### config.mk
export PLATFORM = asap7
export DESIGN_NAME = wb_cmd_master
export DESIGN_NICKNAME = d
export VERILOG_FILES = /design/src/rtl/wb_cmd_master.sv
export SDC_FILE = /design/constraint.sdc
export NUM_CORES = 1
export LEC_CHECK = 0
export ABC_AREA = 1
export BUFFER_PORTS_ARGS = -buffer_cell BUFx4_ASAP7_75t_R
export CAP_MARGIN = 20
export CORE_ASPECT_RATIO = 1.1
export CORE_MARGIN = 1.5
export CORE_UTILIZATION = 51
export CORNER = TC
export DETAILED_ROUTE_END_ITERATION = 7
export PLACE_DENSITY_LB_ADDON = 0.25
export SYNTH_ARGS = -nofsm -noshare
export SYNTH_HDL_FRONTEND = slang
export SYNTH_SLANG_ARGS = --single-unit
### constraint.sdc
# times in ps, capacitances in fF
create_clock -name clk -period 310 [get_ports clk]
set_clock_uncertainty 20 [all_clocks]
set_input_delay 46.5 -clock clk [delete_from_list [all_inputs] [get_ports clk]]
set_output_delay 46.5 -clock clk [all_outputs]
set_load 0.5 [all_outputs]
### src/rtl/wb_cmd_master.sv
// Executes one 78-bit command word as a single Wishbone classic cycle and
// returns status/read data on a valid/ready response port; "sync" ext commands complete locally.
module wb_cmd_master #(
  parameter int          TIMEOUT  = 255,
  parameter int          TO_W     = 8,
  parameter logic [7:0]  EXT_SYNC = 8'h10
) (
  input  logic        clk,
  input  logic        rst,
  input  logic [77:0] cmd_in,
  output logic        cmd_taken,
  output logic        wb_cyc,
  output logic        wb_stb,
  output logic        wb_we,
  output logic [3:0]  wb_sel,
  output logic [31:0] wb_adr,
  output logic [31:0] wb_datw,
  input  logic        wb_ack,
  input  logic        wb_err,
  input  logic [31:0] wb_datr,
  output logic        rsp_val,
  input  logic        rsp_rdy,
  output logic        rsp_we,
  output logic        rsp_err,
  output logic        rsp_tmo,
  output logic [31:0] rsp_dat,
  output logic [7:0]  rsp_ext
);

  localparam logic [1:0] S_IDLE = 2'd0;
  localparam logic [1:0] S_BUS  = 2'd1;
  localparam logic [1:0] S_RSP  = 2'd2;

  localparam logic [TO_W-1:0] CNT_LAST = TO_W'(TIMEOUT - 1);

  logic [1:0]      r_state;
  logic            r_we;
  logic [3:0]      r_sel;
  logic [31:0]     r_adr;
  logic [31:0]     r_datw;
  logic [7:0]      r_ext;
  logic [TO_W-1:0] r_cnt;
  logic            r_rsp_err;
  logic            r_rsp_tmo;
  logic [31:0]     r_rsp_dat;

  logic            w_take;
  logic            w_in_bus;

  assign w_take   = (r_state == S_IDLE) & cmd_in[77];
  assign w_in_bus = (r_state == S_BUS);

  always_ff @(posedge clk) begin
    if (!rst) begin
      r_state   <= S_IDLE;
      r_we      <= 1'b0;
      r_sel     <= '0;
      r_adr     <= '0;
      r_datw    <= '0;
      r_ext     <= '0;
      r_cnt     <= '0;
      r_rsp_err <= 1'b0;
      r_rsp_tmo <= 1'b0;
      r_rsp_dat <= '0;
    end else begin
      case (r_state)
        S_IDLE: begin
          if (w_take) begin
            r_we      <= cmd_in[76];
            r_sel     <= cmd_in[75:72];
            r_adr     <= cmd_in[71:40];
            r_datw    <= cmd_in[39:8];
            r_ext     <= cmd_in[7:0];
            r_cnt     <= '0;
            r_rsp_err <= 1'b0;
            r_rsp_tmo <= 1'b0;
            r_rsp_dat <= '0;
            r_state   <= (cmd_in[7:0] == EXT_SYNC) ? S_RSP : S_BUS;
          end
        end
        S_BUS: begin
          // err beats ack, and either beats a timeout landing in the same cycle
          if (wb_err) begin
            r_rsp_err <= 1'b1;
            r_rsp_dat <= '0;
            r_state   <= S_RSP;
          end else if (wb_ack) begin
            r_rsp_dat <= r_we ? 32'd0 : wb_datr;
            r_state   <= S_RSP;
          end else if (r_cnt == CNT_LAST) begin
            r_rsp_tmo <= 1'b1;
            r_rsp_dat <= '0;
            r_state   <= S_RSP;
          end else begin
            r_cnt <= r_cnt + 1'b1;
          end
        end
        S_RSP: begin
          if (rsp_rdy) r_state <= S_IDLE;
        end
        default: r_state <= S_IDLE;
      endcase
    end
  end

  assign cmd_taken = w_take;
  assign wb_cyc    = w_in_bus;
  assign wb_stb    = w_in_bus;
  assign wb_we     = r_we;
  assign wb_sel    = r_sel;
  assign wb_adr    = r_adr;
  assign wb_datw   = r_datw;

  assign rsp_val   = (r_state == S_RSP);
  assign rsp_we    = r_we;
  assign rsp_err   = r_rsp_err;
  assign rsp_tmo   = r_rsp_tmo;
  assign rsp_dat   = r_rsp_dat;
  assign rsp_ext   = r_ext;

endmodule

==> metrics.log, run 1 <==
INFO  metric cell_internal_pwr = 1.338 mW
INFO  metric drc = 0
INFO  metric netlist.area_leader.share = 0.4390
INFO  metric critPathMostFrequentCell = BUFx3_ASAP7_75t_R
INFO  metric setup_viol_count_final = 0
INFO  metric synth_cell_types = 26
INFO  metric avgSynthCellArea = 0.1254 µm²
INFO  metric normalized_max_slew_margin = 0.5434
INFO  metric ys_top_cells_by_area = DFFHQNx1_ASAP7_75t_R 44%, OA21x2_ASAP7_75t_R 20%, NAND2x1_ASAP7_75t_R 8.8%, INVx1_ASAP7_75t_R 7.0%, AOI21x1_ASAP7_75t_R 6.5%
INFO  metric layout-drive-gt1-share = 0.6168
INFO  metric grt_first_pass_wirelength = 3598 µm
INFO  metric synth_cells = 641
INFO  metric power = 1.862 mW
INFO  metric antenna_cells = 0
INFO  metric cts.clk_slew.worst_paths = 14 ps
INFO  metric drt.antenna.violating_nets = 0
INFO  metric synthesis.area = 80.38 µm²
INFO  metric dpl.hpwl = 1510 µm
INFO  metric first_global_vias = 7250
INFO  metric fp.coreArea = 154.7 µm²
INFO  metric p_clk_frac = 0.319
INFO  metric layout_setup_ws = 12.84 ps
INFO  metric drt-wirelength-per-cell = 1.960 µm
INFO  metric sum_neg_setup_slack = 0 ps
INFO  metric worst-setup-path-type = flip-flop to output port
INFO  metric die-area = 242.0 µm²
INFO  metric htreeDepth = 4
INFO  metric largest_voltage_drop_on_the_vdd_net = 5.399 mV
INFO  metric critPathArrivalTime = 231 ps
INFO  metric gpl.final_weighted_congestion = 0.5647
INFO  metric die_x = 14.97 µm
INFO  metric worst-slew-pin-transition = 146.1 ps
INFO  metric timing_max_transition_violations_final = 0
INFO  metric area_growth = 59.39%
INFO  metric num-nets-final = 1211
INFO  metric fin_crit = 297.2 ps
INFO  metric final_core_utilization = 0.8283
INFO  metric timing.critical_path.required = 244 ps
INFO  metric core.rowCount = 48
INFO  metric rsz_0062_raised_after_global_routing = no
INFO  metric post-synth-top-area-cell = DFFHQNx1_ASAP7_75t_R
INFO  metric grt_start_max_net_pins = 78
INFO  metric ff2ff_path_depth = 9
INFO  metric seq_area_frac_synth = 0.4390
INFO  metric worst-path-max-fanout = 3
INFO  metric detailedRoute.firstPassIterationCount = 4
INFO  metric synth-seq-cells = 121
INFO  metric switch_share = 0.2809
INFO  metric ys_warn_count = 1
INFO  metric floorplan.initialDensity = 0.5197
INFO  metric leading_cell_type_in_the_layout_fill_and_taps_excluded = BUFx4_ASAP7_75t_R
INFO  metric deepest_clock_path_buffer_count = 2
INFO  metric setup.worst_path.end_class = output port
INFO  metric timing_hold_violations_final = 0
INFO  metric holdPathStages = 5
INFO  metric global_route.overflow_total = 0
INFO  metric run_status = finished clean
INFO  metric place.port_buffers = 230
INFO  metric cts_num_sinks = 121
INFO  metric worst_skew_pair.late_latency = 84 ps
INFO  metric total_nets_after_synthesis = 756
INFO  metric layout.cells.most_common_list = 230 x BUFx4_ASAP7_75t_R, 224 x BUFx2_ASAP7_75t_R, 156 x OA21x2_ASAP7_75t_R
INFO  metric timing.critical_path.slowest_cell_delay = 57 ps
INFO  metric final.period_utilization = 0.9586
INFO  metric ctsRootBufferMaster = BUFx4_ASAP7_75t_R
INFO  metric tritoncts = built
INFO  metric routed_wirelength = 2362 µm
INFO  metric total_switching_power = 522.9 µW
INFO  metric power_frac_comb = 0.349
INFO  metric power.share.sequential = 0.332
INFO  metric viasPerCell = 6.133
INFO  metric ios = 231
INFO  metric cellPowerDensity = 14530 mW/mm²
INFO  metric crit_slowest_cell = DFFHQNx1_ASAP7_75t_R
INFO  metric dp_worst_setup_slack = 30.58 ps
INFO  metric maxCapViolations = 0
INFO  metric numCtsBuffers = 17
INFO  metric worstPathCellList = BUFx3, BUFx3, NOR2x2, BUFx4
INFO  metric classification_of_the_worst_slack_hold_path = input port to flip-flop
INFO  metric groute.usage.overall = 0.1146
INFO  metric clock.fmax = 3365 MHz
INFO  metric detailedRoute.firstIterationViolations = 105
INFO  metric die_boundary_height = 16.17 µm
INFO  metric vias = 7390
INFO  metric setup.worst_path.start_class = flip-flop
INFO  metric power.static_leakage = 129.5 nW
worst max-delay path, delay by kind of cell, from the launching register on:
kind	cells	cell delay [ps]
buf+inv	3	75
simple gates	1	14
flops	1	57
what timing repair did:
item,4_1_cts,5_1_grt
gates resized for setup,3,2
hold buffers,196,26
hold endpoints to repair,111,12
cloned,0,0
setup buffers,1,5
setup endpoints to repair,1,4
pin swaps,0,1
Yosys cell counts:
cell type and instances:
OA21x2_ASAP7_75t_R 156, INVx1_ASAP7_75t_R 128, DFFHQNx1_ASAP7_75t_R 121, NAND2x1_ASAP7_75t_R 81, AOI21x1_ASAP7_75t_R 45, NOR2x1_ASAP7_75t_R 28
BUFx2_ASAP7_75t_R 25, OAI21x1_ASAP7_75t_R 14, BUFx6f_ASAP7_75t_R 8, BUFx3_ASAP7_75t_R 6, NOR2x2_ASAP7_75t_R 6, AND2x2_ASAP7_75t_R 4
AO21x1_ASAP7_75t_R 3, NAND2x2_ASAP7_75t_R 2, NAND3x1_ASAP7_75t_R 2, NOR3x1_ASAP7_75t_R 2, AND3x1_ASAP7_75t_R 1, AOI211x1_ASAP7_75t_R 1
INVx2_ASAP7_75t_R 1, INVx3_ASAP7_75t_R 1, INVx4_ASAP7_75t_R 1, INVx5_ASAP7_75t_R 1, NAND3x2_ASAP7_75t_R 1, OR3x1_ASAP7_75t_R 1
OR4x1_ASAP7_75t_R 1, XOR2x2_ASAP7_75t_R 1
sequential cells by signal (all words and copies together) (netlist names):
register / flops
rsp_dat: 32
wb_adr: 32
wb_datw: 32
r_cnt: 8
rsp_ext: 8
wb_sel: 4
r_state: 2
rsp_err: 1
rsp_tmo: 1
rsp_we: 1
per-stage QoR:
stage               cell area, µm²  hold slack, ps  std cells
detailed placement           104.9           45.67        945
finish                       128.1           5.849       1205
CTS                          125.7          -23.46       1174
global route                 128.1           4.278       1205
floorplan                    80.38           36.17        641
global placement             104.9           45.85        945
power groups by stage:
stage / logic (mW) / clock network, mW / registers (mW)
final: 0.650 / 0.594 / 0.618
after global routing: 0.677 / 0.611 / 0.621
after CTS: 0.628 / 0.594 / 0.617
after detailed placement: 0.576 / 0 / 0.632
after global placement: 0.569 / 0 / 0.631
after floorplan: 0.388 / 0 / 0.632
worst paths after layout:
kind,slack [ps],end,start
min reg2reg,43,rsp_tmo,rsp_tmo
min,6,r_state[1],wb_ack
max,13,rsp_val,r_state[1]
max reg2reg,15,rsp_dat[18],r_state[1]
kinds of logic (layout without fill, tap and decap cells):
| kind of cell | count (synthesis) | count (layout) | synth area share |
|---|---|---|---|
| and+or+nand+nor | 129 | 129 | 0.1525 |
| AOI/OAI and AO/OA | 219 | 219 | 0.2891 |
| buffers and inverters | 171 | 639 | 0.1174 |
| DFF | 121 | 121 | 0.4390 |
| xor gates and xnor gates | 1 | 1 | 0.001995 |
layout make-up:
class | count | area (µm²)
Timing Repair Buffer | 475 | 42.09
Fill cell | 582 | 26.55
Clock inverter | 6 | 0.4666
Tap cell | 96 | 2.799
Multi-Input combinational cell | 349 | 35.84
Sequential cell | 121 | 35.28
Clock buffer | 26 | 5.701
Inverter | 132 | 5.934
routing by layer:
metal  vias up  wire length [µm]  share of wire  GRT usage
M7           -                 0              0          0
M6           0                 0              0          0
M5           0               119          0.050    0.03660
M4         129               307           0.13    0.06805
M3         539              1177           0.50     0.2354
M2        3821               756           0.32     0.2193
M1        2901                 -              -          -
Note: power is estimated with default switching activity, not from simulation.
==> run 2, diff against run 1 <==
==> constraint.sdc (replaced) <==
# times in ps, capacitances in fF
create_clock -name clk -period 310 [get_ports clk]
set_clock_uncertainty 20 [all_clocks]
set_input_delay 31 -clock clk [delete_from_list [all_inputs] [get_ports clk]]
set_output_delay 31 -clock clk [all_outputs]
set_load 0.5 [all_outputs]
==> run 2 against run 1 <==
  * Sequential share of layout area decreased by 1.5 points
  * Die area unchanged
  * Clock power decreased by 11%
  * Final cell count increased by 9.3%
  * Via count increased by 11%
  * Largest power group unchanged
  * Power increased by 1.1%
==> metrics.log, run 2 (synthesized netlist as in run 1, its figures left out) <==
INFO  metric run_status = finished clean
INFO  metric normalized_max_slew_margin = 0.6937 (+0.1502)
INFO  metric setup.worst_path.start_class = flip-flop
INFO  metric clock.fmax = 3314 MHz (-1.5%)
INFO  metric global_route.overflow_total = 0 (unchanged)
INFO  metric detailedRoute.firstPassIterationCount = 2 (-2)
INFO  metric ctsRootBufferMaster = BUFx4_ASAP7_75t_R
INFO  metric htreeDepth = 4 (unchanged)
INFO  metric setup_viol_count_final = 0 (unchanged)
INFO  metric detailedRoute.firstIterationViolations = 145 (+38%)
INFO  metric grt_first_pass_wirelength = 3727 µm (+3.6%)
INFO  metric floorplan.initialDensity = 0.5197 (unchanged)
INFO  metric fp.coreArea = 154.7 µm² (unchanged)
INFO  metric timing.critical_path.required = 259 ps (+16 ps)
INFO  metric groute.usage.overall = 0.1207 (+0.006114)
INFO  metric dpl.hpwl = 1512 µm (+0.15%)
INFO  metric tritoncts = built
INFO  metric rsz_0062_raised_after_global_routing = yes
INFO  metric timing_hold_violations_final = 0 (unchanged)
INFO  metric power = 1.883 mW (+1.1%)
INFO  metric drt.antenna.violating_nets = 0 (unchanged)
INFO  metric viasPerCell = 6.235 (+1.7%)
INFO  metric first_global_vias = 7281 (+0.43%)
INFO  metric routed_wirelength = 2774 µm (+17%)
INFO  metric cellPowerDensity = 13890 mW/mm² (-4.4%)
INFO  metric critPathArrivalTime = 251 ps (+20 ps)
INFO  metric grt_start_max_net_pins = 55 (-29%)
INFO  metric gpl.final_weighted_congestion = 0.5670 (+0.41%)
INFO  metric largest_voltage_drop_on_the_vdd_net = 4.858 mV (-10%)
INFO  metric worst_skew_pair.late_latency = 83 ps (about the same)
INFO  metric die_x = 14.97 µm (unchanged)
INFO  metric maxCapViolations = 0 (unchanged)
INFO  metric final.period_utilization = 0.9733 (+0.01470)
INFO  metric vias = 8212 (+11%)
INFO  metric antenna_cells = 0 (unchanged)
INFO  metric num-nets-final = 1323 (+9.2%)
INFO  metric m3RoutedLength = 1415 µm (+20%)
INFO  metric layout-drive-gt1-share = 0.6511 (+0.03433)
INFO  metric deepest_clock_path_buffer_count = 2 (unchanged)
INFO  metric final_core_utilization = 0.8762 (+0.04789)
INFO  metric crit_path_end = wb_cyc
INFO  metric regToRegEndpoint = rsp_dat[2]
INFO  metric regToRegStartpoint = r_state[0]
INFO  metric power.static_leakage = 137.9 nW (+6.4%)
INFO  metric area_growth = 68.60%
INFO  metric worst-path-max-fanout = 6 (+3)
INFO  metric cts.clk_slew.worst_paths = 14 ps (about the same)
INFO  metric ff2ff_path_depth = 8 (-1)
INFO  metric wl_m4 = 358 µm (+17%)
INFO  metric layout.cells.most_common_list = 342 x BUFx2_ASAP7_75t_R, 230 x BUFx4_ASAP7_75t_R, 156 x OA21x2_ASAP7_75t_R
INFO  metric worst-setup-path-type = flip-flop to output port
INFO  metric m2Wirelength = 842 µm (+11%)
INFO  metric r2r_setup_slack = 10 ps (-6 ps)
INFO  metric drc = 0 (unchanged)
INFO  metric fin_crit = 301.7 ps (+4.557 ps)
INFO  metric core.rowCount = 48 (unchanged)
INFO  metric ios = 231 (unchanged)
INFO  metric classification_of_the_worst_slack_hold_path = input port to flip-flop
INFO  metric drt-wirelength-per-cell = 2.106 µm (+7.5%)
INFO  metric die_boundary_height = 16.17 µm (unchanged)
INFO  metric setup.worst_path.end_class = output port
INFO  metric die-area = 242.0 µm² (unchanged)
INFO  metric cts_num_sinks = 121 (unchanged)
INFO  metric numCtsBuffers = 17 (unchanged)
INFO  metric timing.critical_path.from = r_state[0]
INFO  metric dp_worst_setup_slack = 28.84 ps (-1.739 ps)
INFO  metric layout_setup_ws = 8.281 ps (-4.557 ps)
INFO  metric place.port_buffers = 230 (unchanged)
INFO  metric worst-slew-pin-transition = 98.03 ps (-48.07 ps)
INFO  metric leading_cell_type_in_the_layout_fill_and_taps_excluded = BUFx2_ASAP7_75t_R
INFO  metric timing_max_transition_violations_final = 0 (unchanged)
run 2: area by class of cell:
class / count / area (µm²)
clock buffers: 24 / 4.636
clock inverters: 8 / 0.6707
fillers: 489 / 19.14
inverters: 132 / 5.934
multi-input cells: 349 / 35.78
flip-flops and latches: 121 / 35.28
well taps: 96 / 2.799
repair buffers: 587 / 50.42
run 2: per-layer routing:
metal,share of wire,up-vias,global-route usage
M1,-,3125,-
M2,0.30,4282,0.2221
M3,0.51,645,0.2480
M4,0.13,160,0.07062
M5,0.057,0,0.04981
M6,0,0,0
M7,0,-,0
run 2: power by group:
part           total [mW]  leakage (nW)  switching [mW]  internal (mW)
clock               0.526          7.64           0.208          0.319
combinational       0.737           103           0.327          0.410
sequential          0.620          27.1          0.0288          0.591
run 2: what timing repair did:
item                       in CTS  in global routing
hold endpoints to repair      120                 54
pin swaps                       0                  1
gates resized for setup         0                  3
hold buffers                  198                141
setup endpoints to repair       1                  1
setup buffers                   3                  0
run 2: worst max-delay path, stage by stage, from the launching register on:
cell                  delay [ps]
DFFHQNx1_ASAP7_75t_R          57
BUFx3_ASAP7_75t_R             25
BUFx3_ASAP7_75t_R             25
NOR2x2_ASAP7_75t_R            25
BUFx4_ASAP7_75t_R             33
run 2: through the flow:
step,hold WS [ps],TNS [ps],cells,instance area (µm²)
floorplan,20.67,0,641,80.38
global placement,45.79,0,943,105.1
detailed placement,45.95,0,943,105.1
CTS,-41.02,0,1176,125.1
global route,2.802,-6.450,1317,135.5
finish,3.756,0,1317,135.5
run 2: worst min path at each step:
stage | startpoint | endpoint | slack (ps) | cells after the start
finish | rst | r_cnt[7] | 4 | 4
global route | rst | r_cnt[7] | 3 | 4
CTS | cmd_in[1] | rsp_ext[1] | -41 | 2
detailed placement | cmd_in[43] | wb_adr[3] | 46 | 2
global placement | cmd_in[25] | wb_datw[17] | 46 | 2
floorplan | wb_datr[11] | rsp_dat[11] | 21 | 2
